This design was run with a modified .lib file in place of the original IHP SG13G2 PDK's. Gate delays, capacitances and power were changed (see the excerpt below), so these are not the results of the original IHP SG13G2. The PDK's .lef, .gds and wire RC files are unchanged.

$ cat config.mk
export PLATFORM = ihp-sg13g2
export DESIGN_NAME = fetch_unit
export DESIGN_NICKNAME = d
export VERILOG_FILES = /design/src/rtl/fetch_unit.sv
export SDC_FILE = /design/constraint.sdc
export NUM_CORES = 1
export LEC_CHECK = 0
export ABC_AREA = 1
export BUFFER_PORTS_ARGS = -buffer_cell sg13g2_buf_2
export CORE_MARGIN = 20
export CORE_UTILIZATION = 42
export CTS_CLUSTER_SIZE = 5
export DETAILED_ROUTE_END_ITERATION = 16
export LIB_FILES = /design/modified/sg13g2_stdcell_typ_1p20V_25C.lib
export PLACE_DENSITY_LB_ADDON = 0.15
export REMOVE_ABC_BUFFERS = 1
export SYNTH_ARGS = -nofsm -noshare
export SYNTH_HDL_FRONTEND = slang
export SYNTH_SLANG_ARGS = --single-unit
$ cat constraint.sdc
create_clock -name clk -period 2.2 [get_ports clk]
set_input_delay 0 -clock clk [delete_from_list [all_inputs] [get_ports clk]]
set_output_delay 0 -clock clk [all_outputs]
set_load 0.01 [all_outputs]
$ cat src/rtl/fetch_unit.sv
// rtl/fetch_unit.sv - instruction fetch and PC sequencer with variable-latency memory handshake
module fetch_unit #(
    parameter logic [31:0] PC_INIT  = 32'h0040_0000,
    parameter int          MAX_WAIT = 15
) (
    input  logic        clk,
    input  logic        reset,
    input  logic        enable,
    input  logic [1:0]  pcsel,
    input  logic [31:0] reg_target,
    output logic        imem_req,
    output logic [31:0] imem_addr,
    input  logic [31:0] imem_rdata,
    input  logic        imem_valid,
    output logic [31:0] instr,
    output logic [5:0]  op,
    output logic [5:0]  func,
    output logic        instr_valid,
    output logic [31:0] pc,
    output logic [31:0] pc_plus4,
    output logic        misalign,
    output logic        timeout
);

    localparam int                WAIT_W   = $clog2(MAX_WAIT + 2);
    localparam logic [WAIT_W-1:0] WAIT_SAT = WAIT_W'(MAX_WAIT + 1);

    typedef enum logic [1:0] {
        S_IDLE = 2'd0,
        S_REQ  = 2'd1,
        S_EXEC = 2'd2
    } state_t;

    state_t            r_state;
    state_t            w_next_state;
    logic [31:0]       r_pc;
    logic [31:0]       r_instr;
    logic [WAIT_W-1:0] r_wait;
    logic              r_misalign;
    logic              r_timeout;
    logic [31:0]       w_next_pc;
    logic [31:0]       w_pc_plus4;
    logic [31:0]       w_br_off;
    logic              w_take;

    always_ff @(posedge clk or posedge reset) begin
        if (reset) begin
            r_state <= S_IDLE;
        end else begin
            r_state <= w_next_state;
        end
    end

    // REQ ignores enable so an outstanding response is never dropped.
    always_comb begin
        w_next_state = r_state;
        case (r_state)
            S_IDLE:  if (enable)     w_next_state = S_REQ;
            S_REQ:   if (imem_valid) w_next_state = S_EXEC;
            S_EXEC:  if (enable)     w_next_state = S_REQ;
            default: w_next_state = S_IDLE;
        endcase
    end

    assign w_take     = (r_state == S_EXEC) && enable;
    assign w_pc_plus4 = r_pc + 32'd4;
    assign w_br_off   = {{14{r_instr[15]}}, r_instr[15:0], 2'b00};

    always_comb begin
        w_next_pc = w_pc_plus4;
        case (pcsel)
            2'b01:   w_next_pc = w_pc_plus4 + w_br_off;
            2'b10:   w_next_pc = {w_pc_plus4[31:28], r_instr[25:0], 2'b00};
            2'b11:   w_next_pc = {reg_target[31:2], 2'b00};
            default: w_next_pc = w_pc_plus4;
        endcase
    end

    always_ff @(posedge clk or posedge reset) begin
        if (reset) begin
            r_pc       <= PC_INIT;
            r_instr    <= '0;
            r_wait     <= '0;
            r_misalign <= 1'b0;
            r_timeout  <= 1'b0;
        end else begin
            if (w_take) begin
                r_pc <= w_next_pc;
                if ((pcsel == 2'b11) && (reg_target[1:0] != 2'b00)) begin
                    r_misalign <= 1'b1;
                end
            end
            // Wait counter saturates one past MAX_WAIT; the flag is sticky until reset.
            if (r_state == S_REQ) begin
                if (imem_valid) begin
                    r_instr <= imem_rdata;
                    r_wait  <= '0;
                end else if (r_wait != WAIT_SAT) begin
                    r_wait <= r_wait + 1'b1;
                    if (r_wait == WAIT_SAT - 1'b1) begin
                        r_timeout <= 1'b1;
                    end
                end
            end
        end
    end

    assign imem_req    = (r_state == S_REQ);
    assign imem_addr   = r_pc;
    assign instr       = r_instr;
    assign op          = r_instr[31:26];
    assign func        = r_instr[5:0];
    assign instr_valid = (r_state == S_EXEC);
    assign pc          = r_pc;
    assign pc_plus4    = w_pc_plus4;
    assign misalign    = r_misalign;
    assign timeout     = r_timeout;

endmodule

$ cat ihp-sg13g2_excerpts/config.mk
# Excerpt of ihp-sg13g2/config.mk
# The design's config.mk overrides what is set with ?=.
export DONT_USE_CELLS += \
sg13g2_lgcp_1 \
sg13g2_sighold \
sg13g2_slgcp_1 \
sg13g2_dfrbp_2
export CORE_MARGIN ?= 17.5
export PLACE_DENSITY ?= 0.65
export MIN_ROUTING_LAYER    ?= Metal2
export MAX_ROUTING_LAYER    ?= Metal5
$ cat ihp-sg13g2_excerpts/tech.lef
# Excerpt of ihp-sg13g2/lef/sg13g2_tech.lef
LAYER Metal2
  TYPE ROUTING ;
  DIRECTION VERTICAL ;
  PITCH 0.48 ;
  WIDTH 0.20 ;
END Metal2
LAYER Metal3
  TYPE ROUTING ;
  DIRECTION HORIZONTAL ;
  PITCH 0.42 ;
  WIDTH 0.20 ;
END Metal3
LAYER Metal4
  TYPE ROUTING ;
  DIRECTION VERTICAL ;
  PITCH 0.48 ;
  WIDTH 0.20 ;
END Metal4
LAYER Metal5
  TYPE ROUTING ;
  DIRECTION HORIZONTAL ;
  PITCH 0.42 ;
  WIDTH 0.20 ;
END Metal5
# Excerpt of ihp-sg13g2/lef/sg13g2_stdcell.lef
SITE CoreSite
  CLASS CORE ;
  SIZE 0.48 BY 3.78 ;
END CoreSite
$ cat ihp-sg13g2_excerpts/setRC.tcl
# Excerpt of ihp-sg13g2/setRC.tcl
# kohm/um and pF/um, for estimates until the routed wires are extracted.
set_layer_rc -layer Metal2 -resistance 2.53519E-03 -capacitance 1.69121E-04
set_layer_rc -layer Metal3 -resistance 1.54329E-03 -capacitance 1.82832E-04
set_layer_rc -layer Metal4 -resistance 6.31424E-04 -capacitance 1.66454E-04
set_layer_rc -layer Metal5 -resistance 6.84051E-04 -capacitance 8.57431E-05
set_wire_rc -signal -resistance 2.07259E-03 -capacitance 1.73072E-04
set_wire_rc -clock -resistance 2.48603E-03 -capacitance 1.44812E-04
$ cat ihp-sg13g2_excerpts/modified/cells.lib
/* modified .lib (not the original values) */
/* An excerpt, not the whole library; the values are the modified ones that the flow read. Cells:
   for some kinds of gate, the type with the most total area after synthesis (run 1). Some cells of
   the worst setup path after layout (run 1) are included. Delay tables are given for some arcs of
   that path, cut to the rows and columns near its slews and loads. The other tables are samples,
   cut to their first index points. Everything else is left out. */
/* /design/modified/sg13g2_stdcell_typ_1p20V_25C.lib (modified) */
library (sg13g2_stdcell_typ_1p20V_25C) {
  delay_model : table_lookup;
  capacitive_load_unit (1,pf);
  leakage_power_unit : "1pW";
  time_unit : "1ns";
  voltage_unit : "1V";
  input_threshold_pct_fall : 50;
  input_threshold_pct_rise : 50;
  nom_voltage : 1.2;
  output_threshold_pct_fall : 50;
  output_threshold_pct_rise : 50;
  slew_lower_threshold_pct_fall : 20;
  slew_lower_threshold_pct_rise : 20;
  slew_upper_threshold_pct_fall : 80;
  slew_upper_threshold_pct_rise : 80;
  power_lut_template (POWER_7x7ds1) {
    variable_1 : input_transition_time;
    variable_2 : total_output_net_capacitance;
  }
  lu_table_template (TIMING_DELAY_7x7ds1) {
    variable_1 : input_net_transition;
    variable_2 : total_output_net_capacitance;
  }
  power_lut_template (passive_POWER_7x1ds1) {
    variable_1 : input_transition_time;
  }
  cell (sg13g2_a21oi_1) {
    area : 9.072;
    cell_leakage_power : 108.753;
    pin (Y) {
      direction : "output";
      function : "!((A1*A2)+B1)";
    }
    pin (A1) {
      direction : "input";
      capacitance : 0.00313448;
    }
    pin (A2) {
      direction : "input";
      capacitance : 0.00317147;
    }
    pin (B1) {
      direction : "input";
      capacitance : 0.00299342;
    }
  }
  cell (sg13g2_a21oi_2) {
    area : 14.5152;
    pin (Y) {
      direction : "output";
      function : "!((A1*A2)+B1)";
      timing () {
        related_pin : "A1";
        timing_sense : negative_unate;
        timing_type : combinational;
        cell_fall (TIMING_DELAY_7x7ds1) {
          index_1 ("0.0186, 0.0966, 0.174");
          index_2 ("0.001, 0.0468");
          values ( \
            "0.0256271, 0.0948766", \
            "0.045244, 0.124719", \
            "0.0572724, 0.150867" \
          );
        }
      }
    }
    pin (A1) {
      direction : "input";
      capacitance : 0.00604556;
    }
    pin (A2) {
      direction : "input";
      capacitance : 0.00632349;
    }
    pin (B1) {
      direction : "input";
      capacitance : 0.00586571;
    }
  }
  cell (sg13g2_and2_1) {
    area : 9.072;
    cell_leakage_power : 130.73;
    pin (X) {
      direction : "output";
      function : "(A*B)";
      timing () {
        related_pin : "A";
        timing_sense : positive_unate;
        timing_type : combinational;
        cell_rise (TIMING_DELAY_7x7ds1) {
          index_1 ("0.0186, 0.0966");
          index_2 ("0.001, 0.0234, 0.039");
          values ( \
            "0.0596677, 0.121574, 0.160907", \
            "0.0886385, 0.151421, 0.190685" \
          );
        }
      }
    }
    pin (A) {
      direction : "input";
      capacitance : 0.00266969;
    }
    pin (B) {
      direction : "input";
      capacitance : 0.00266293;
    }
  }
  cell (sg13g2_buf_1) {
    area : 7.2576;
    cell_leakage_power : 121.349;
    pin (X) {
      direction : "output";
      function : "A";
    }
    pin (A) {
      direction : "input";
      capacitance : 0.00194652;
    }
  }
  cell (sg13g2_buf_2) {
    area : 9.072;
    pin (X) {
      direction : "output";
      function : "A";
      timing () {
        related_pin : "A";
        timing_sense : positive_unate;
        timing_type : combinational;
        cell_rise (TIMING_DELAY_7x7ds1) {
          index_1 ("0.0186, 0.0966");
          index_2 ("0.001, 0.0468, 0.078");
          values ( \
            "0.0493401, 0.111058, 0.149571", \
            "0.0822874, 0.144956, 0.183427" \
          );
        }
      }
    }
    pin (A) {
      direction : "input";
      capacitance : 0.00225256;
    }
  }
  cell (sg13g2_dfrbpq_1) {
    area : 48.9888;
    cell_leakage_power : 418.623;
    pin (Q) {
      direction : "output";
      function : "IQ";
      timing () {
        related_pin : "CLK";
        timing_sense : non_unate;
        timing_type : rising_edge;
        cell_rise (TIMING_DELAY_7x7ds1) {
          index_1 ("0.0186, 0.0966, 0.174");
          index_2 ("0.001, 0.0234");
          values ( \
            "0.167254, 0.237065", \
            "0.207455, 0.277881", \
            "0.234921, 0.305218" \
          );
        }
      }
    }
    pin (CLK) {
      direction : "input";
      capacitance : 0.00243732;
      internal_power () {
        rise_power (passive_POWER_7x1ds1) {
          index_1 ("0.0186, 0.0966");
          values ( \
            "0.0216517, 0.0208946" \
          );
        }
      }
    }
    pin (D) {
      direction : "input";
      capacitance : 0.00124927;
    }
    pin (RESET_B) {
      direction : "input";
      capacitance : 0.00447626;
    }
    ff (IQ,IQN) {
      clear : "RESET_B'";
      clocked_on : "CLK";
      next_state : "D";
    }
  }
  cell (sg13g2_inv_1) {
    area : 5.4432;
    cell_leakage_power : 96.3949;
    pin (Y) {
      direction : "output";
      function : "!(A)";
    }
    pin (A) {
      direction : "input";
      capacitance : 0.00209324;
    }
  }
  cell (sg13g2_inv_2) {
    area : 7.2576;
    pin (Y) {
      direction : "output";
      function : "!(A)";
      timing () {
        related_pin : "A";
        timing_sense : negative_unate;
        timing_type : combinational;
        cell_fall (TIMING_DELAY_7x7ds1) {
          index_1 ("0.0966, 0.174");
          index_2 ("0.001, 0.0468, 0.078");
          values ( \
            "0.0355868, 0.121939, 0.161242", \
            "0.0446807, 0.157238, 0.203436" \
          );
        }
      }
    }
    pin (A) {
      direction : "input";
      capacitance : 0.00414266;
    }
  }
  cell (sg13g2_mux2_1) {
    area : 18.144;
    cell_leakage_power : 174.901;
    pin (X) {
      direction : "output";
      function : "(!S*A0)+(S*A1)";
      timing () {
        related_pin : "A0";
        timing_sense : positive_unate;
        timing_type : combinational;
        cell_rise (TIMING_DELAY_7x7ds1) {
          index_1 ("0.0186, 0.0966");
          index_2 ("0.001, 0.0234");
          values ( \
            "0.0824283, 0.156109", \
            "0.119481, 0.193509" \
          );
        }
      }
    }
    pin (A0) {
      direction : "input";
      capacitance : 0.00216883;
    }
    pin (A1) {
      direction : "input";
      capacitance : 0.00225;
    }
    pin (S) {
      direction : "input";
      capacitance : 0.00393924;
    }
  }
  cell (sg13g2_nand2_1) {
    area : 7.2576;
    cell_leakage_power : 64.184;
    pin (Y) {
      direction : "output";
      function : "!(A*B)";
    }
    pin (A) {
      direction : "input";
      capacitance : 0.00236646;
    }
    pin (B) {
      direction : "input";
      capacitance : 0.00244206;
    }
  }
  cell (sg13g2_nand3_1) {
    area : 9.072;
    pin (Y) {
      direction : "output";
      function : "!(A*B*C)";
      timing () {
        related_pin : "C";
        timing_sense : negative_unate;
        timing_type : combinational;
        cell_fall (TIMING_DELAY_7x7ds1) {
          index_1 ("0.0186, 0.0966");
          index_2 ("0.001, 0.0234, 0.039");
          values ( \
            "0.052579, 0.177112, 0.262608", \
            "0.0762615, 0.205862, 0.291816" \
          );
        }
      }
    }
    pin (A) {
      direction : "input";
      capacitance : 0.00236141;
    }
    pin (B) {
      direction : "input";
      capacitance : 0.00246778;
    }
    pin (C) {
      direction : "input";
      capacitance : 0.00244292;
    }
  }
  cell (sg13g2_nor2_1) {
    area : 7.2576;
    cell_leakage_power : 87.0697;
    pin (Y) {
      direction : "output";
      function : "!(A+B)";
    }
    pin (A) {
      direction : "input";
      capacitance : 0.00212848;
    }
    pin (B) {
      direction : "input";
      capacitance : 0.00204334;
    }
  }
  cell (sg13g2_nor3_2) {
    area : 16.3296;
    pin (Y) {
      direction : "output";
      function : "!(A+B+C)";
      timing () {
        related_pin : "C";
        timing_sense : negative_unate;
        timing_type : combinational;
        cell_rise (TIMING_DELAY_7x7ds1) {
          index_1 ("0.0186, 0.0966, 0.174");
          index_2 ("0.001, 0.0468");
          values ( \
            "0.0388902, 0.212962", \
            "0.058403, 0.237585", \
            "0.0703845, 0.263296" \
          );
        }
      }
    }
    pin (A) {
      direction : "input";
      capacitance : 0.00403178;
    }
    pin (B) {
      direction : "input";
      capacitance : 0.00402626;
    }
    pin (C) {
      direction : "input";
      capacitance : 0.00390029;
    }
  }
  cell (sg13g2_o21ai_1) {
    area : 9.072;
    cell_leakage_power : 120.308;
    pin (Y) {
      direction : "output";
      function : "!((A1+A2)*B1)";
      timing () {
        related_pin : "A1";
        timing_sense : negative_unate;
        timing_type : combinational;
        cell_rise (TIMING_DELAY_7x7ds1) {
          index_1 ("0.0186, 0.0966, 0.174");
          index_2 ("0.001, 0.0234");
          values ( \
            "0.0481259, 0.161011", \
            "0.0686508, 0.184343", \
            "0.0819965, 0.204311" \
          );
        }
      }
      internal_power () {
        related_pin : "B1";
        rise_power (POWER_7x7ds1) {
          index_1 ("0.0186, 0.0966");
          index_2 ("0.001, 0.0234, 0.039");
          values ( \
            "0.00181245, 0.00236207, 0.00235391", \
            "0.00164831, 0.00210947, 0.00215118" \
          );
        }
      }
    }
    pin (A1) {
      direction : "input";
      capacitance : 0.00273096;
    }
    pin (A2) {
      direction : "input";
      capacitance : 0.00270589;
    }
    pin (B1) {
      direction : "input";
      capacitance : 0.0025998;
    }
  }
  cell (sg13g2_or2_1) {
    area : 9.072;
    cell_leakage_power : 158.555;
    pin (X) {
      direction : "output";
      function : "(A+B)";
      timing () {
        related_pin : "A";
        timing_sense : positive_unate;
        timing_type : combinational;
        cell_rise (TIMING_DELAY_7x7ds1) {
          index_1 ("0.0186, 0.0966, 0.174");
          index_2 ("0.001, 0.0234");
          values ( \
            "0.0394567, 0.0856387", \
            "0.0654713, 0.11202", \
            "0.0822479, 0.129405" \
          );
        }
      }
    }
    pin (A) {
      direction : "input";
      capacitance : 0.00172812;
    }
    pin (B) {
      direction : "input";
      capacitance : 0.00160798;
    }
  }
  cell (sg13g2_tielo) {
    area : 7.2576;
    cell_leakage_power : 72.8885;
    pin (L_LO) {
      direction : "output";
      function : "0";
    }
  }
  cell (sg13g2_xnor2_1) {
    area : 14.5152;
    cell_leakage_power : 222.034;
    pin (Y) {
      direction : "output";
      function : "!(A^B)";
      timing () {
        related_pin : "B";
        timing_sense : non_unate;
        timing_type : combinational;
        cell_rise (TIMING_DELAY_7x7ds1) {
          index_1 ("0.0186, 0.0966");
          index_2 ("0.001, 0.0234");
          values ( \
            "0.0344122, 0.131553", \
            "0.0550705, 0.157843" \
          );
        }
      }
      internal_power () {
        related_pin : "B";
        rise_power (POWER_7x7ds1) {
          index_1 ("0.0186, 0.0966");
          index_2 ("0.001, 0.0234, 0.039");
          values ( \
            "0.0139207, 0.0138628, 0.013547", \
            "0.0133306, 0.0136065, 0.0135394" \
          );
        }
      }
    }
    pin (A) {
      direction : "input";
      capacitance : 0.00528448;
    }
    pin (B) {
      direction : "input";
      capacitance : 0.00478301;
    }
  }
}
(results with the modified .lib)
[Word-level counts from Yosys, hierarchy flattened]
Index checks and enable logic that the tools add are counted.
W data, S select, Z words.
Storage, ports and cells
  register bits: 73
  input bits: 70
  output and inout bits: 144
  word-level logic and storage cells: 36
Operators by class
  add/subtract/negate cells: 3
  equality and inequality tests: 9
  muxes and demuxes: 6
  bitwise logic cells: 1
  reductions and logical operators: 11
Operators by type and width (count)
  $pmux W32 S3: 1
  $add A32 B3 Y32 const B: 1
  $add A32 B32 Y32: 1
  $mux W5: 2
  $reduce_and A2 Y1: 4
  $eq A2 B2 Y1 const B: 3
  $add A5 B1 Y5 const B: 1
  $eq A5 B4 Y1 const B: 1
  $ne A5 B5 Y1 const B: 1
  $eq A2 B1 Y1 const B: 2
  $mux W2: 2
  $ne A2 B1 Y1 const B: 2
  $pmux W2 S2: 1
  $reduce_and A4 Y1: 1
  $reduce_bool A2 Y1: 2
  $logic_and A1 B1 Y1: 2
  $logic_not A2 Y1: 1
  $reduce_or A2 Y1: 1
  $not A1 Y1: 1

[Depth between registers and ports, before layout]
Gate-level depths: netlist (run 1).
  word-level depth: 4
  mapped depth: 31
  mapped depth without buffers: 30

[Worst setup path before layout (run 1)]
OpenSTA, ideal clock, no wires.
  path kind: reg2reg
  start point: register r_pc[2] (netlist: imem_addr[2])
  end point: register r_pc[31] (netlist: imem_addr[31])
  setup time: 0.126 ns
  data arrival time: 2.292 ns
  data required time: 2.074 ns
  path slack: -0.219 ns
  stages on the path, launching flop included: 29
  buffers on the path: 1
  clock period less this slack: 2.419 ns
  path through: dfrbpq_1 > buf_8 > nand3_1 > nor3_2 > nand2_2 > nor3_2 > nor2b_2 > nand2_2 > nor3_2 > nand2_2 > nor3_2 > nor2b_2 > nand2_2 > nor4_2 > nand2_2 > nor3_2 > nand2_2 > nor2_2 > nand2_1 > nor2_2 > nand2_1 > xnor2_1 > xnor2_1 > inv_1 > nor3_2 > nor3_1 > nor2_2 > a21oi_1 > a21oi_2
On the way
  word-level cells in the longest chain between the ends: 3
RTL lines
  start: declaration: line 36  | logic [31:0] r_pc;
  start signal: assignment: line 88  | r_pc <= w_next_pc;
  $add A32 B3 Y32: line 66  | assign w_pc_plus4 = r_pc + 32'd4;
  net pc_plus4[30]: line 20  | output logic [31:0] pc_plus4,
  $add A32 B32 Y32: line 72  | 2'b01: w_next_pc = w_pc_plus4 + w_br_off;
  $pmux W32 S3: line 71  | case (pcsel)
The timed path passes the listed nets, and every way through them passes these cells.
A chain may end at the register's enable or synchronous reset.

[Worst setup path in the final report (run 1)]
  start point: register r_pc[4] (netlist: imem_addr[4])
  end point: register r_pc[30] (netlist: imem_addr[30])
On the way
  word-level cells in the longest chain between the ends: 3
RTL lines (line)
  $add A32 B3 Y32 (*): 66
  $add A32 B32 Y32: 72
  $pmux W32 S3 (*): 71
Mark *: on every way between the ends. The rest lies on a longest branch, timed or not.

[Use of the excerpt's cells after synthesis (run 1)]
Instances and area
  dfrbpq_1: count 71, total area 3478.2 µm²
  o21ai_1: count 68, total area 616.9 µm²
  xnor2_1: count 42, total area 609.6 µm²
  nor2_1: count 80, total area 580.6 µm²
  buf_1: count 73, total area 529.8 µm²
  nand2_1: count 73, total area 529.8 µm²
  inv_1: count 90, total area 489.9 µm²
  a21oi_1: count 53, total area 480.8 µm²
  mux2_1: count 21, total area 381.0 µm²
  nand3_1: count 22, total area 199.6 µm²
  nor3_2: count 8, total area 130.6 µm²
  and2_1: count 4, total area 36.3 µm²
  a21oi_2: count 2, total area 29.0 µm²
  or2_1: count 2, total area 18.1 µm²
  inv_2: count 2, total area 14.5 µm²
  tielo: count 1, total area 7.3 µm²
  other types (14): count 101, total area 1168.1 µm²
  total: count 713, total area 9300.2 µm²

[Slew, load and delay along the final worst setup path (run 1)]
Extracted parasitics: loads include the wires, and delays are computed at the effective capacitance, not at the whole load.
Start of the path
  path kind: reg2reg
  clock arrival at the launching flip-flop: 0.2345 ns
Arcs
  dfrbpq_1: arc CLK -> Q, edges rise -> rise, wire delay to the input 0.0000 ns, input transition 0.0235 ns, output load 0.0073 pF, cell delay 0.1894 ns, arrival at the output 0.4238 ns
  nand3_1: arc C -> Y, edges rise -> fall, wire delay to the input 0.0001 ns, input transition 0.0426 ns, output load 0.0078 pF, cell delay 0.0978 ns, arrival at the output 0.5218 ns
  nor3_2: arc C -> Y, edges fall -> rise, wire delay to the input 0.0001 ns, input transition 0.0806 ns, output load 0.0140 pF, cell delay 0.1050 ns, arrival at the output 0.6268 ns
  nand2_2: arc A -> Y, edges rise -> fall, wire delay to the input 0.0003 ns, input transition 0.1054 ns, output load 0.0069 pF, cell delay 0.0607 ns, arrival at the output 0.6878 ns
  nor3_2: arc C -> Y, edges fall -> rise, wire delay to the input 0.0001 ns, input transition 0.0432 ns, output load 0.0080 pF, cell delay 0.0720 ns, arrival at the output 0.7598 ns
  nor2b_2: arc B_N -> Y, edges rise -> rise, wire delay to the input 0.0001 ns, input transition 0.0731 ns, output load 0.0089 pF, cell delay 0.1079 ns, arrival at the output 0.8678 ns
  nand2_2: arc A -> Y, edges rise -> fall, wire delay to the input 0.0001 ns, input transition 0.0505 ns, output load 0.0110 pF, cell delay 0.0552 ns, arrival at the output 0.9231 ns
  nor3_2: arc C -> Y, edges fall -> rise, wire delay to the input 0.0001 ns, input transition 0.0452 ns, output load 0.0120 pF, cell delay 0.0876 ns, arrival at the output 1.0108 ns
  nand2_2: arc A -> Y, edges rise -> fall, wire delay to the input 0.0001 ns, input transition 0.0919 ns, output load 0.0094 pF, cell delay 0.0638 ns, arrival at the output 1.0747 ns
  nor3_2: arc C -> Y, edges fall -> rise, wire delay to the input 0.0001 ns, input transition 0.0467 ns, output load 0.0086 pF, cell delay 0.0752 ns, arrival at the output 1.1501 ns
  nor2b_2: arc B_N -> Y, edges rise -> rise, wire delay to the input 0.0001 ns, input transition 0.0764 ns, output load 0.0095 pF, cell delay 0.1108 ns, arrival at the output 1.2610 ns
  nand2_2: arc A -> Y, edges rise -> fall, wire delay to the input 0.0001 ns, input transition 0.0521 ns, output load 0.0080 pF, cell delay 0.0491 ns, arrival at the output 1.3102 ns
  [5 not listed]
  xnor2_1: arc B -> Y, edges rise -> rise, wire delay to the input 0.0002 ns, input transition 0.0894 ns, output load 0.0140 pF, cell delay 0.1123 ns, arrival at the output 1.8986 ns
  inv_2: arc A -> Y, edges rise -> fall, wire delay to the input 0.0001 ns, input transition 0.1119 ns, output load 0.0093 pF, cell delay 0.0540 ns, arrival at the output 1.9527 ns
  nor2_2: arc B -> Y, edges fall -> rise, wire delay to the input 0.0000 ns, input transition 0.0361 ns, output load 0.0119 pF, cell delay 0.0590 ns, arrival at the output 2.0117 ns
  buf_2: arc A -> X, edges rise -> rise, wire delay to the input 0.0001 ns, input transition 0.0560 ns, output load 0.0116 pF, cell delay 0.0795 ns, arrival at the output 2.0913 ns
  a21oi_2: arc A1 -> Y, edges rise -> fall, wire delay to the input 0.0002 ns, input transition 0.0315 ns, output load 0.0078 pF, cell delay 0.0393 ns, arrival at the output 2.1308 ns
  nor3_2: arc B -> Y, edges fall -> rise, wire delay to the input 0.0001 ns, input transition 0.0343 ns, output load 0.0052 pF, cell delay 0.0744 ns, arrival at the output 2.2052 ns
  nor2b_2: arc A -> Y, edges rise -> fall, wire delay to the input 0.0000 ns, input transition 0.0588 ns, output load 0.0081 pF, cell delay 0.0343 ns, arrival at the output 2.2396 ns
  nor3_2: arc B -> Y, edges fall -> rise, wire delay to the input 0.0001 ns, input transition 0.0255 ns, output load 0.0159 pF, cell delay 0.1120 ns, arrival at the output 2.3516 ns
  nor3_2: arc A -> Y, edges rise -> fall, wire delay to the input 0.0004 ns, input transition 0.1106 ns, output load 0.0072 pF, cell delay 0.0587 ns, arrival at the output 2.4107 ns
  nor2b_2: arc A -> Y, edges fall -> rise, wire delay to the input 0.0001 ns, input transition 0.0366 ns, output load 0.0072 pF, cell delay 0.0457 ns, arrival at the output 2.4565 ns
  a21oi_2: arc A1 -> Y, edges rise -> fall, wire delay to the input 0.0001 ns, input transition 0.0420 ns, output load 0.0050 pF, cell delay 0.0377 ns, arrival at the output 2.4943 ns
  nor2b_2: arc A -> Y, edges fall -> rise, wire delay to the input 0.0000 ns, input transition 0.0295 ns, output load 0.0022 pF, cell delay 0.0313 ns, arrival at the output 2.5256 ns
End of the path
  data arrival time: 2.5256 ns
  data required time: 2.3138 ns
  path slack: -0.2118 ns

(results with the modified .lib)
==> out/metrics.yaml, run 1 <==
chipHeight_um: 189
fin_ws_ps: -212
arrival_ps: 2530
drv_fanout: 1
seq_area_frac_synth_pct: 37.4
start_kind: "flop"
crit_path_end_kind: "flop"
wire_per_inst_um: 24.9
cts_buffer_depth: 2
ys.flop_type: "dfrbpq_1"
dr.pass1.iters: 4
min_path_type: "input pin to flop"
crit_family: "simple AND/OR/NAND/NOR gates"
yosys-top-cells-area: "dfrbpq_1, o21ai_1, xnor2_1, nor2_1, buf_1"
drt_wl_total_um: 28400
chipWidth_um: 189
cts.sinks: 71
dieArea_sq_um: 35600
yosysWarnings: 1
gp_congestion: 0.575
crit_top_cell: "nor3_2"
wl_metal4_um: 1010
drv_cap: 0
slew_viol_final: 0
drt-metal2-wl_um: 15900
taps: 0
clock-root-buffer: "buf_8"
p_leak_nw: 646
insertion_delay_ps: 250
first_iter_violations: 341
vias: 6204
io_buffers: 207
grt_start_max_net_pins: 17
drive_gt1_share_pct: 29.2
worstSetupPathType: "flop to flop"
rows: 38
relSlewSlack_pct: 84.7
worstMarginPinSlew_ps: 382
metal3_length_um: 11500
drc: 0
synth_common_cells: "inv_1, nor2_1, buf_1, nand2_1, dfrbpq_1"
cp.required_ps: 2310
grt_pass1_wl_um: 43400
skew_ps: 12.3
cp_max_fo: 3
holdWs_ps: 15.4
rsz0062_at_grt: "yes"
path_clk_slew_ps: 20
hold_viol: 0
area_growth_pct: 53.5
gr-total-overflow: 0
cts_tree: "built"
vias_per_cell: 5.43
initial_utilization_pct: 43.7
grt_pass1_vias: 6316
synthCells: 713
htreeDepth: 4
final_nets: 1205
crit_buf_inv: 3
synth_top_cell_by_area: "dfrbpq_1"
power_mw: 13.6
antenna_found_initial: 0
finalSetupViolations: 9
n_fill_cell: 1068
ios: 214
cts_buffers: 17
violations: "max-fanout violations, negative setup slack"
powerDensity_nw_per_um2: 950
post-route-period-util_pct: 110
syn_area_sq_um: 9300
clock.fmax_ghz: 0.415
grt_usage_pct: 10.6
ant_nets: 0
dp.final_hpwl_um: 22200
status: "finished with violations"
r2r_slack_ps: -210
max_stage_delay_ps: 190
n_antenna_cell: 0
ys_ff_latch: 71
synth.most_common_cell: "inv_1"
synth_top_area_share_pct: 37.4
core_sq_um: 21300
ys_types: 30
peakVddDrop_uv: 19500
synth.avg_cell_area_sq_um: 13.0
cp_slowest_cell: "dfrbpq_1"
fin_crit_ps: 2410
-- kinds of logic (layout without fill, tap and decap cells) --
family                    after synthesis  after routing  share of synthesized area (%)
DFF                                    71             71                           37.4
AOI/OAI and AO/OA                     158            158                           17.1
other                                   1              6                         0.0780
buffers and inverters                 166            590                           11.4
and+or+nand+nor                       250            250                           22.8
xor gates and xnor gates               46             46                           7.18
muxes                                  21             21                           4.10
-- flip-flops by register name, summed over array words and instances, names as in the netlist --
| signal | flops |
|---|---|
| r_state | 2 |
| imem_addr | 30 |
| instr | 32 |
| misalign | 1 |
| r_wait | 5 |
| timeout | 1 |
-- cells in the final DEF (no fill, tap or decap), drive strengths merged --
cell / count
a21oi: 55
and2: 4
tielo: 6
nor3: 28
nor4: 3
o21ai: 68
dlygate4sd3: 58
dfrbpq: 71
xnor2: 42
buf: 440
a221oi: 20
nor2b: 18
nand3: 22
nor2: 86
inv: 92
a22oi: 11
nand2: 79
nand4: 1
a21o: 4
mux2: 21
or2: 2
xor2: 4
nand2b: 7
-- per-layer routing --
| layer | part of all wire (%) | GRT usage [%] | vias to the layer above |
|---|---|---|---|
| Metal1 | - | - | 3209 |
| Metal2 | 56 | 27.9 | 2833 |
| Metal3 | 40 | 15.6 | 162 |
| Metal4 | 3.5 | 0.273 | 0 |
| Metal5 | 0 | 0 | - |
-- per-stage QoR --
stage	setup slack (ps)	util, %	area (sq um)	setup TNS, ps	instances
detailed placement	-204	55.9	11900	-837	1022
floorplan	-258	-	8780	-993	644
finish	-212	67.0	14300	-843	1142
global route	-369	67.0	14300	-3030	1142
CTS	-134	66.1	14100	-651	1136
global placement	-85.0	55.9	11900	-311	1022
-- worst paths after layout --
| path | from | endpoint | cells past startpoint |
|---|---|---|---|
| min in group asynchronous | reset | instr[18] | 2 |
| min reg2reg | r_wait[3] | r_wait[3] | 2 |
| min | reg_target[26] | imem_addr[26] | 5 |
| max | imem_addr[4] | imem_addr[30] | 28 |
| max reg2reg | imem_addr[4] | imem_addr[30] | 28 |
| max in group asynchronous | reset | imem_addr[8] | 5 |
-- power breakdown --
group / total, mW / switching [mW] / internal, mW
logic: 6.01 / 2.43 / 3.58
clock network: 2.35 / 0.427 / 1.92
registers: 5.20 / 0.284 / 4.91
-- layout make-up --
cell class,count,area [sq um],share of cell area [%]
flip-flops and latches,71,3480,24.4
tie cells,6,43.5,0.305
clock buffers,26,831,5.82
inverters,92,515,3.61
multi-input cells,475,4970,34.8
repair buffers,472,4440,31.1
-- timing repair --
item	in CTS	in global routing
cloned	0	0
hold buffers	58	0
setup endpoints to repair	11	19
resized for setup	31	39
hold endpoints to repair	61	0
setup buffers	36	31
pin swaps	10	39
-- worst register-to-register path: cells and delay by family, from the launching register on --
kind | cells | stage delay [ps]
AOI/OAI and AO/OA | 2 | 80
xor gates and xnor gates | 2 | 200
buffers and inverters | 3 | 230
DFF | 1 | 190
and+or+nand+nor | 21 | 1610
(Power assumes the default switching activity.)
==> inputs of run 2 (changes only) <==
--- a/config.mk
+++ b/config.mk
@@ -7,13 +7,13 @@
 export LEC_CHECK = 0
 export ABC_AREA = 1
 export BUFFER_PORTS_ARGS = -buffer_cell sg13g2_buf_2
-export CORE_MARGIN = 20
 export CORE_UTILIZATION = 42
 export CTS_CLUSTER_SIZE = 5
 export DETAILED_ROUTE_END_ITERATION = 16
 export LIB_FILES = /design/modified/sg13g2_stdcell_typ_1p20V_25C.lib
 export PLACE_DENSITY_LB_ADDON = 0.15
 export REMOVE_ABC_BUFFERS = 1
+export SKIP_LAST_GASP = 1
 export SYNTH_ARGS = -nofsm -noshare
 export SYNTH_HDL_FRONTEND = slang
 export SYNTH_SLANG_ARGS = --single-unit
(results with the modified .lib)
==> run 2 against run 1 <==
  * The run still ends with max-fanout violations, negative setup slack unresolved
  * Register-to-register slack improved by 30 ps
  * Total power fell by 1.1%
  * Routed wire length fell by 1.3%
  * First-iteration DRC count rose by 29%
  * Via count barely moved
  * Fmax rose by 1.4%
  * Sequential share of layout area rose by 0.20 points
  * Worst hold slack got worse by 4.2 ps
  * Clock-buffer cell count did not move
==> out/metrics.yaml, run 2 (synthesis gave the netlist of run 1 again) <==
rows: 38  # unchanged
cp_max_fo: 3  # unchanged
dp.final_hpwl_um: 21400  # -3.4%
grt_usage_pct: 10.9  # +0.29 points
initial_utilization_pct: 43.7  # unchanged
crit_path_end_kind: "flop"
p_comb_share_pct: 43.5  # -0.8 points
wire_per_inst_um: 24.8  # -0.25%
vias: 6202  # -0.032%
path_clk_slew_ps: 20  # about the same
final.setup.tns_ps: -985  # -141 ps
cts.sinks: 71  # unchanged
swShare_pct: 23.2  # +0.034 points
drv_fanout: 1  # unchanged
start_kind: "flop"
use_metal4_pct: 0.0398  # -0.23 points
hold_viol: 0  # unchanged
drive_gt1_share_pct: 28.8  # -0.40 points
core_sq_um: 21300  # unchanged
seq_power_share_pct: 38.8  # +0.5 points
finalSetupViolations: 10  # +1
cts_buffer_depth: 2  # unchanged
worstMarginPinSlew_ps: 463  # +81.0 ps
cts_tree: "built"
antenna_found_initial: 0  # unchanged
dieArea_sq_um: 33800  # -5.2%
relSlewSlack_pct: 81.5  # -3.2 points
grt_pass1_wl_um: 42100  # -2.9%
htreeDepth: 4  # unchanged
cts_buffers: 17  # unchanged
chipHeight_um: 184  # -2.6%
clock.fmax_ghz: 0.420  # +1.4%
fin_ws_ps: -179  # +32.9 ps
fin_crit_ps: 2380  # -32.9 ps
largest_register_ffs: 32  # unchanged
slew_viol_final: 0  # unchanged
postPlaceCellArea_sq_um: 11900  # -0.50%
drv_cap: 0  # unchanged
grt_pass1_vias: 6203  # -1.8%
top_usage_layer: "Metal2"
ant_nets: 0  # unchanged
post-route-period-util_pct: 108  # -1.5 points
dp_cells: 1014  # -0.78%
powerDensity_nw_per_um2: 947  # -0.28%
design_area_sq_um: 14200  # -0.80%
layout_common_cells: "buf_2, buf_1, inv_1"
p_leak_nw: 641  # -0.84%
use_metal2_pct: 28.1  # +0.18 points
final_nets: 1193  # -1.0%
io_buffers: 207  # unchanged
worstSetupPathType: "flop to flop"
final_cells: 1130  # -1.1%
cp.required_ps: 2310  # about the same
drc: 0  # unchanged
grt_use_metal3_pct: 16.5  # +0.98 points
area_growth_pct: 52.3
switchingPower_mw: 3.11  # -0.93%
layout_commonest_cell: "buf_2"
violations: "max-fanout violations, negative setup slack"
ios: 214  # unchanged
p_clk_share_pct: 17.7  # +0.4 points
rsz0062_at_grt: "yes"
arrival_ps: 2490  # -40 ps
gr-total-overflow: 0  # unchanged
post-route-util_pct: 66.5  # -0.54 points
clock-root-buffer: "buf_8"
first_iter_violations: 440  # +29%
grt_start_max_net_pins: 17  # unchanged
taps: 0  # unchanged
p_int_mw: 10.3  # -1.1%
min_path_type: "input pin to flop"
status: "finished with violations"
n_antenna_cell: 0  # unchanged
vias_per_cell: 5.49  # +1.0%
drt_wl_total_um: 28000  # -1.3%
chipWidth_um: 184  # -2.6%
gp_congestion: 0.562  # -2.4%
insertion_delay_ps: 240  # about the same
peakVddDrop_uv: 13400  # -31%
dr.pass1.iters: 4  # unchanged
skew_ps: 3.29  # -9.01 ps
run 2: per-layer routing:
layer	wire, um	vias up
Metal5	21	-
Metal4	845	2
Metal3	11500	163
Metal2	15700	2858
Metal1	-	3179
run 2: worst max-delay path: stages, from the launching register on:
cell and delay [ps]:
dfrbpq_1 190, nand3_1 100, nor3_2 90, nand2_2 70
nor3_2 80, nor2b_2 120, nand2_2 50, nor3_2 80
nand2_2 60, nor3_2 90, nor2b_2 110, nand2_2 50
nor4_2 110, nand2_2 70, nor3_2 130, nor2_2 60
xnor2_1 100, inv_2 50, nand4_1 80, o21ai_1 120
a21oi_2 60, nor2_2 60, a21oi_2 60, nor3_2 90
nor3_2 40, nor2_2 50, a21oi_2 40, a21oi_2 30
run 2: power by group through the flow:
| stage | registers (mW) | logic, mW | clock network [mW] |
|---|---|---|---|
| detailed placement | 5.21 | 5.15 | 0 |
| finish | 5.20 | 5.83 | 2.38 |
| CTS | 5.20 | 5.45 | 2.39 |
| floorplan | 5.39 | 2.35 | 0 |
| global route | 5.27 | 6.28 | 2.45 |
| global placement | 5.20 | 5.09 | 0 |
run 2: per-stage QoR:
step                worst slack [ps]  hold slack (ps)  power (mW)
finish                          -179             11.2        13.4
global route                    -342             8.96        14.0
CTS                             -174             1.20        13.0
detailed placement              -189              145        10.4
global placement               -73.9              141        10.3
floorplan                       -258             85.2        7.74
run 2: repair_timing:
item | CTS | global route
pin swaps | 10 | 27
setup endpoints to repair | 13 | 20
resized for setup | 13 | 48
setup buffers | 21 | 22
hold endpoints to repair | 60 | 1
hold buffers | 58 | 1
run 2: final timing paths:
kind                               start            end  slack [ps]  cells after the start
min reg2reg                     misalign       misalign         280                      2
max reg2reg                 imem_addr[4]  imem_addr[31]        -180                     27
min                        reg_target[8]   imem_addr[8]          10                      4
max                         imem_addr[4]  imem_addr[31]        -180                     27
min in group asynchronous          reset      instr[13]         130                      2
max in group asynchronous          reset      instr[25]        1410                      5
run 2: final cells by class:
class / instances / area, sq um
flip-flops and latches: 71 / 3480
tie cells: 6 / 43.5
clock buffers: 26 / 831
multi-input cells: 475 / 4960
inverters: 92 / 512
repair buffers: 460 / 4340
fillers: 1116 / 7140
==> inputs of run 3 (changes only) <==
--- a/config.mk
+++ b/config.mk
@@ -5,7 +5,6 @@
 export SDC_FILE = /design/constraint.sdc
 export NUM_CORES = 1
 export LEC_CHECK = 0
-export ABC_AREA = 1
 export BUFFER_PORTS_ARGS = -buffer_cell sg13g2_buf_2
 export CORE_UTILIZATION = 42
 export CTS_CLUSTER_SIZE = 5
(results with the modified .lib)
==> run 3 against run 2 <==
  * The flow finishes with violations (max-fanout violations)
  * Critical path type unchanged
  * Highest routed layer is now Metal4
  * Synthesized cell count is 28% higher
  * Sequential power is essentially flat
  * Clock power hardly changed
==> out/metrics.yaml, run 3 <==
rsz0062_at_grt: "no"
htreeDepth: 4  # unchanged
rows: 44  # +16%
rr_worst_depth: 13  # -52%
fin_ws_ps: 160  # +338 ps
yosys-top-cells-area: "dfrbpq_1, mux2_1, buf_1, o21ai_1, xnor2_1"
syn_area_sq_um: 12200  # +31%
ys_ff_latch: 71  # unchanged
status: "finished with violations"
taps: 0  # unchanged
yosysWarnings: 1  # unchanged
power_mw: 13.1  # -2.3%
arrival_ps: 2150  # -340 ps
grt_usage_pct: 10.2  # -0.61 points
synth.avg_cell_area_sq_um: 13.4  # +2.5%
layout_common_cells: "buf_2, buf_1, o21ai_1"
cts.sinks: 71  # unchanged
p_leak_nw: 1090  # +70%
crit_path_end_kind: "flop"
cts_buffer_depth: 2  # unchanged
initial_utilization_pct: 43.2  # -0.47 points
synth.most_common_cell: "buf_1"
dp_cells: 1085  # +7.0%
dp.final_hpwl_um: 25600  # +19%
dpl_worst_slack_ps: 118  # +307 ps
violations: "max-fanout violations"
powerDensity_nw_per_um2: 867  # -8.5%
drive_gt1_share_pct: 21.7  # -7.2 points
cts_tree: "built"
area_growth_pct: 23.9
drv_cap: 0  # unchanged
cp_max_fo: 7  # +4
ys_types: 40  # +33%
chipWidth_um: 205  # +12%
worstMarginPinSlew_ps: 513  # +49.7 ps
wire_per_inst_um: 27.9  # +12%
ant_nets: 0  # unchanged
holdWs_ps: 14.9  # +3.69 ps
post-route-period-util_pct: 92.7  # -15 points
chipHeight_um: 205  # +12%
clock-root-buffer: "buf_8"
worstSetupPathType: "flop to flop"
grt_pass1_wl_um: 49700  # +18%
grt_start_max_net_pins: 17  # unchanged
seq_area_frac_synth_pct: 28.5  # -8.9 points
grt_pass1_vias: 7310  # +18%
crit-reg2reg-launch: "imem_addr[6]"
skew_ps: 3.32  # +0.0317 ps
finalSetupViolations: 0  # -10
drc: 0  # unchanged
synth_common_cells: "buf_1, o21ai_1, dfrbpq_1, nand2_1, nor2_1"
ys.flop_type: "dfrbpq_1"
relSlewSlack_pct: 79.5  # -2.0 points
io_buffers: 207  # unchanged
slew_viol_final: 0  # unchanged
path_clk_slew_ps: 20  # about the same
gr-total-overflow: 0  # unchanged
insertion_delay_ps: 240  # about the same
start_kind: "flop"
core_sq_um: 28300  # +33%
cp.required_ps: 2310  # about the same
final_cells: 1162  # +2.8%
dieArea_sq_um: 42200  # +25%
synth_top_cell_by_area: "dfrbpq_1"
final.setup.tns_ps: 0  # +985 ps
hold_viol: 0  # unchanged
dr.pass1.iters: 4  # unchanged
critPathLaunch: "imem_addr[6]"
design_area_sq_um: 15100  # +6.8%
layout_commonest_cell: "buf_2"
first_iter_violations: 370  # -16%
vias_per_cell: 6.07  # +11%
worstHoldStart: "reg_target[5]"
ios: 214  # unchanged
cts_buffers: 17  # unchanged
antenna_found_initial: 0  # unchanged
fin_crit_ps: 2040  # -338 ps
n_antenna_cell: 0  # unchanged
final_nets: 1225  # +2.7%
postPlaceCellArea_sq_um: 13500  # +14%
whs_path_depth: 5  # +1
min_path_type: "input pin to flop"
peakVddDrop_uv: 26400  # +97%
clock.fmax_ghz: 0.490  # +17%
largest_register_ffs: 32  # unchanged
drt_wl_total_um: 32400  # +16%
gp_congestion: 0.594  # +5.8%
synthCells: 913  # +28%
synth_top_area_share_pct: 28.5  # -8.9 points
drv_fanout: 1  # unchanged
post-route-util_pct: 53.5  # -13 points
vias: 7057  # +14%
[run 3: cell types whose count changed after synthesis, moves of 11 or more]
cell and delta:
inv_1 -44, nor2_1 -17, or2_1 +11, o21ai_1 +22, nand2b_1 +18, mux2_1 +38, and2_1 +13, buf_1 +42
a21o_1 +18, nor4_1 +17
[run 3: power breakdown]
part	internal, mW	switching (mW)	total (mW)
sequential	4.84	0.381	5.23
combinational	3.26	2.25	5.51
clock	1.92	0.446	2.37
total	10.0	3.08	13.1
[run 3: repair_timing]
item                                   CTS  global route
endpoints found under the hold margin   52             0
hold buffers                            48             0
setup buffers                            0             3
setup endpoints to repair                0            11
gates resized for setup                  0             2
[run 3: area by class of cell]
class | count | area (sq um)
fillers | 1695 | 13100
flip-flops and latches | 71 | 3480
tie cells | 6 | 43.5
clock buffers | 26 | 831
multi-input cells | 650 | 7060
repair buffers | 362 | 3450
inverters | 47 | 258
[run 3: path summary, 6_finish.rpt]
kind / endpoint / slack, ps
setup / recovery: imem_addr[19] / 160
hold / removal: imem_addr[5] / 10
setup reg to reg: imem_addr[19] / 160
hold reg to reg: r_state[0] / 280
max in group asynchronous: imem_addr[28] / 1510
min in group asynchronous: instr[18] / 100
[run 3: per-layer routing]
layer | wire length (um) | up-vias | track usage (%)
Metal5 | 0 | - | 0
Metal4 | 891 | 0 | 0.158
Metal3 | 15700 | 143 | 17.9
Metal2 | 15800 | 3290 | 23.5
Metal1 | - | 3624 | -
[run 3: cells by family (layout without fill, tap and decap cells)]
| kind of cell | after synthesis | after routing | share of synthesized area, % |
|---|---|---|---|
| AOI/OAI and AO/OA | 210 | 210 | 17.3 |
| xor gates and xnor gates | 53 | 53 | 6.30 |
| buffers and inverters | 191 | 435 | 13.7 |
| DFF | 71 | 71 | 28.5 |
| muxes | 63 | 63 | 9.87 |
| other | 1 | 6 | 0.0595 |
| and+or+nand+nor | 324 | 324 | 24.2 |
[run 3: worst max-delay path, stage by stage, from the launching register on]
cell and delay (ps):
dfrbpq_1 280, and4_1 260, nand4_1 230, and3_1 140, a221oi_1 110, nor4_1 60, or4_1 150, a21o_2 130
buf_2 100, nand2_2 30, mux2_1 180, o21ai_1 70, a221oi_1 50, mux2_1 120
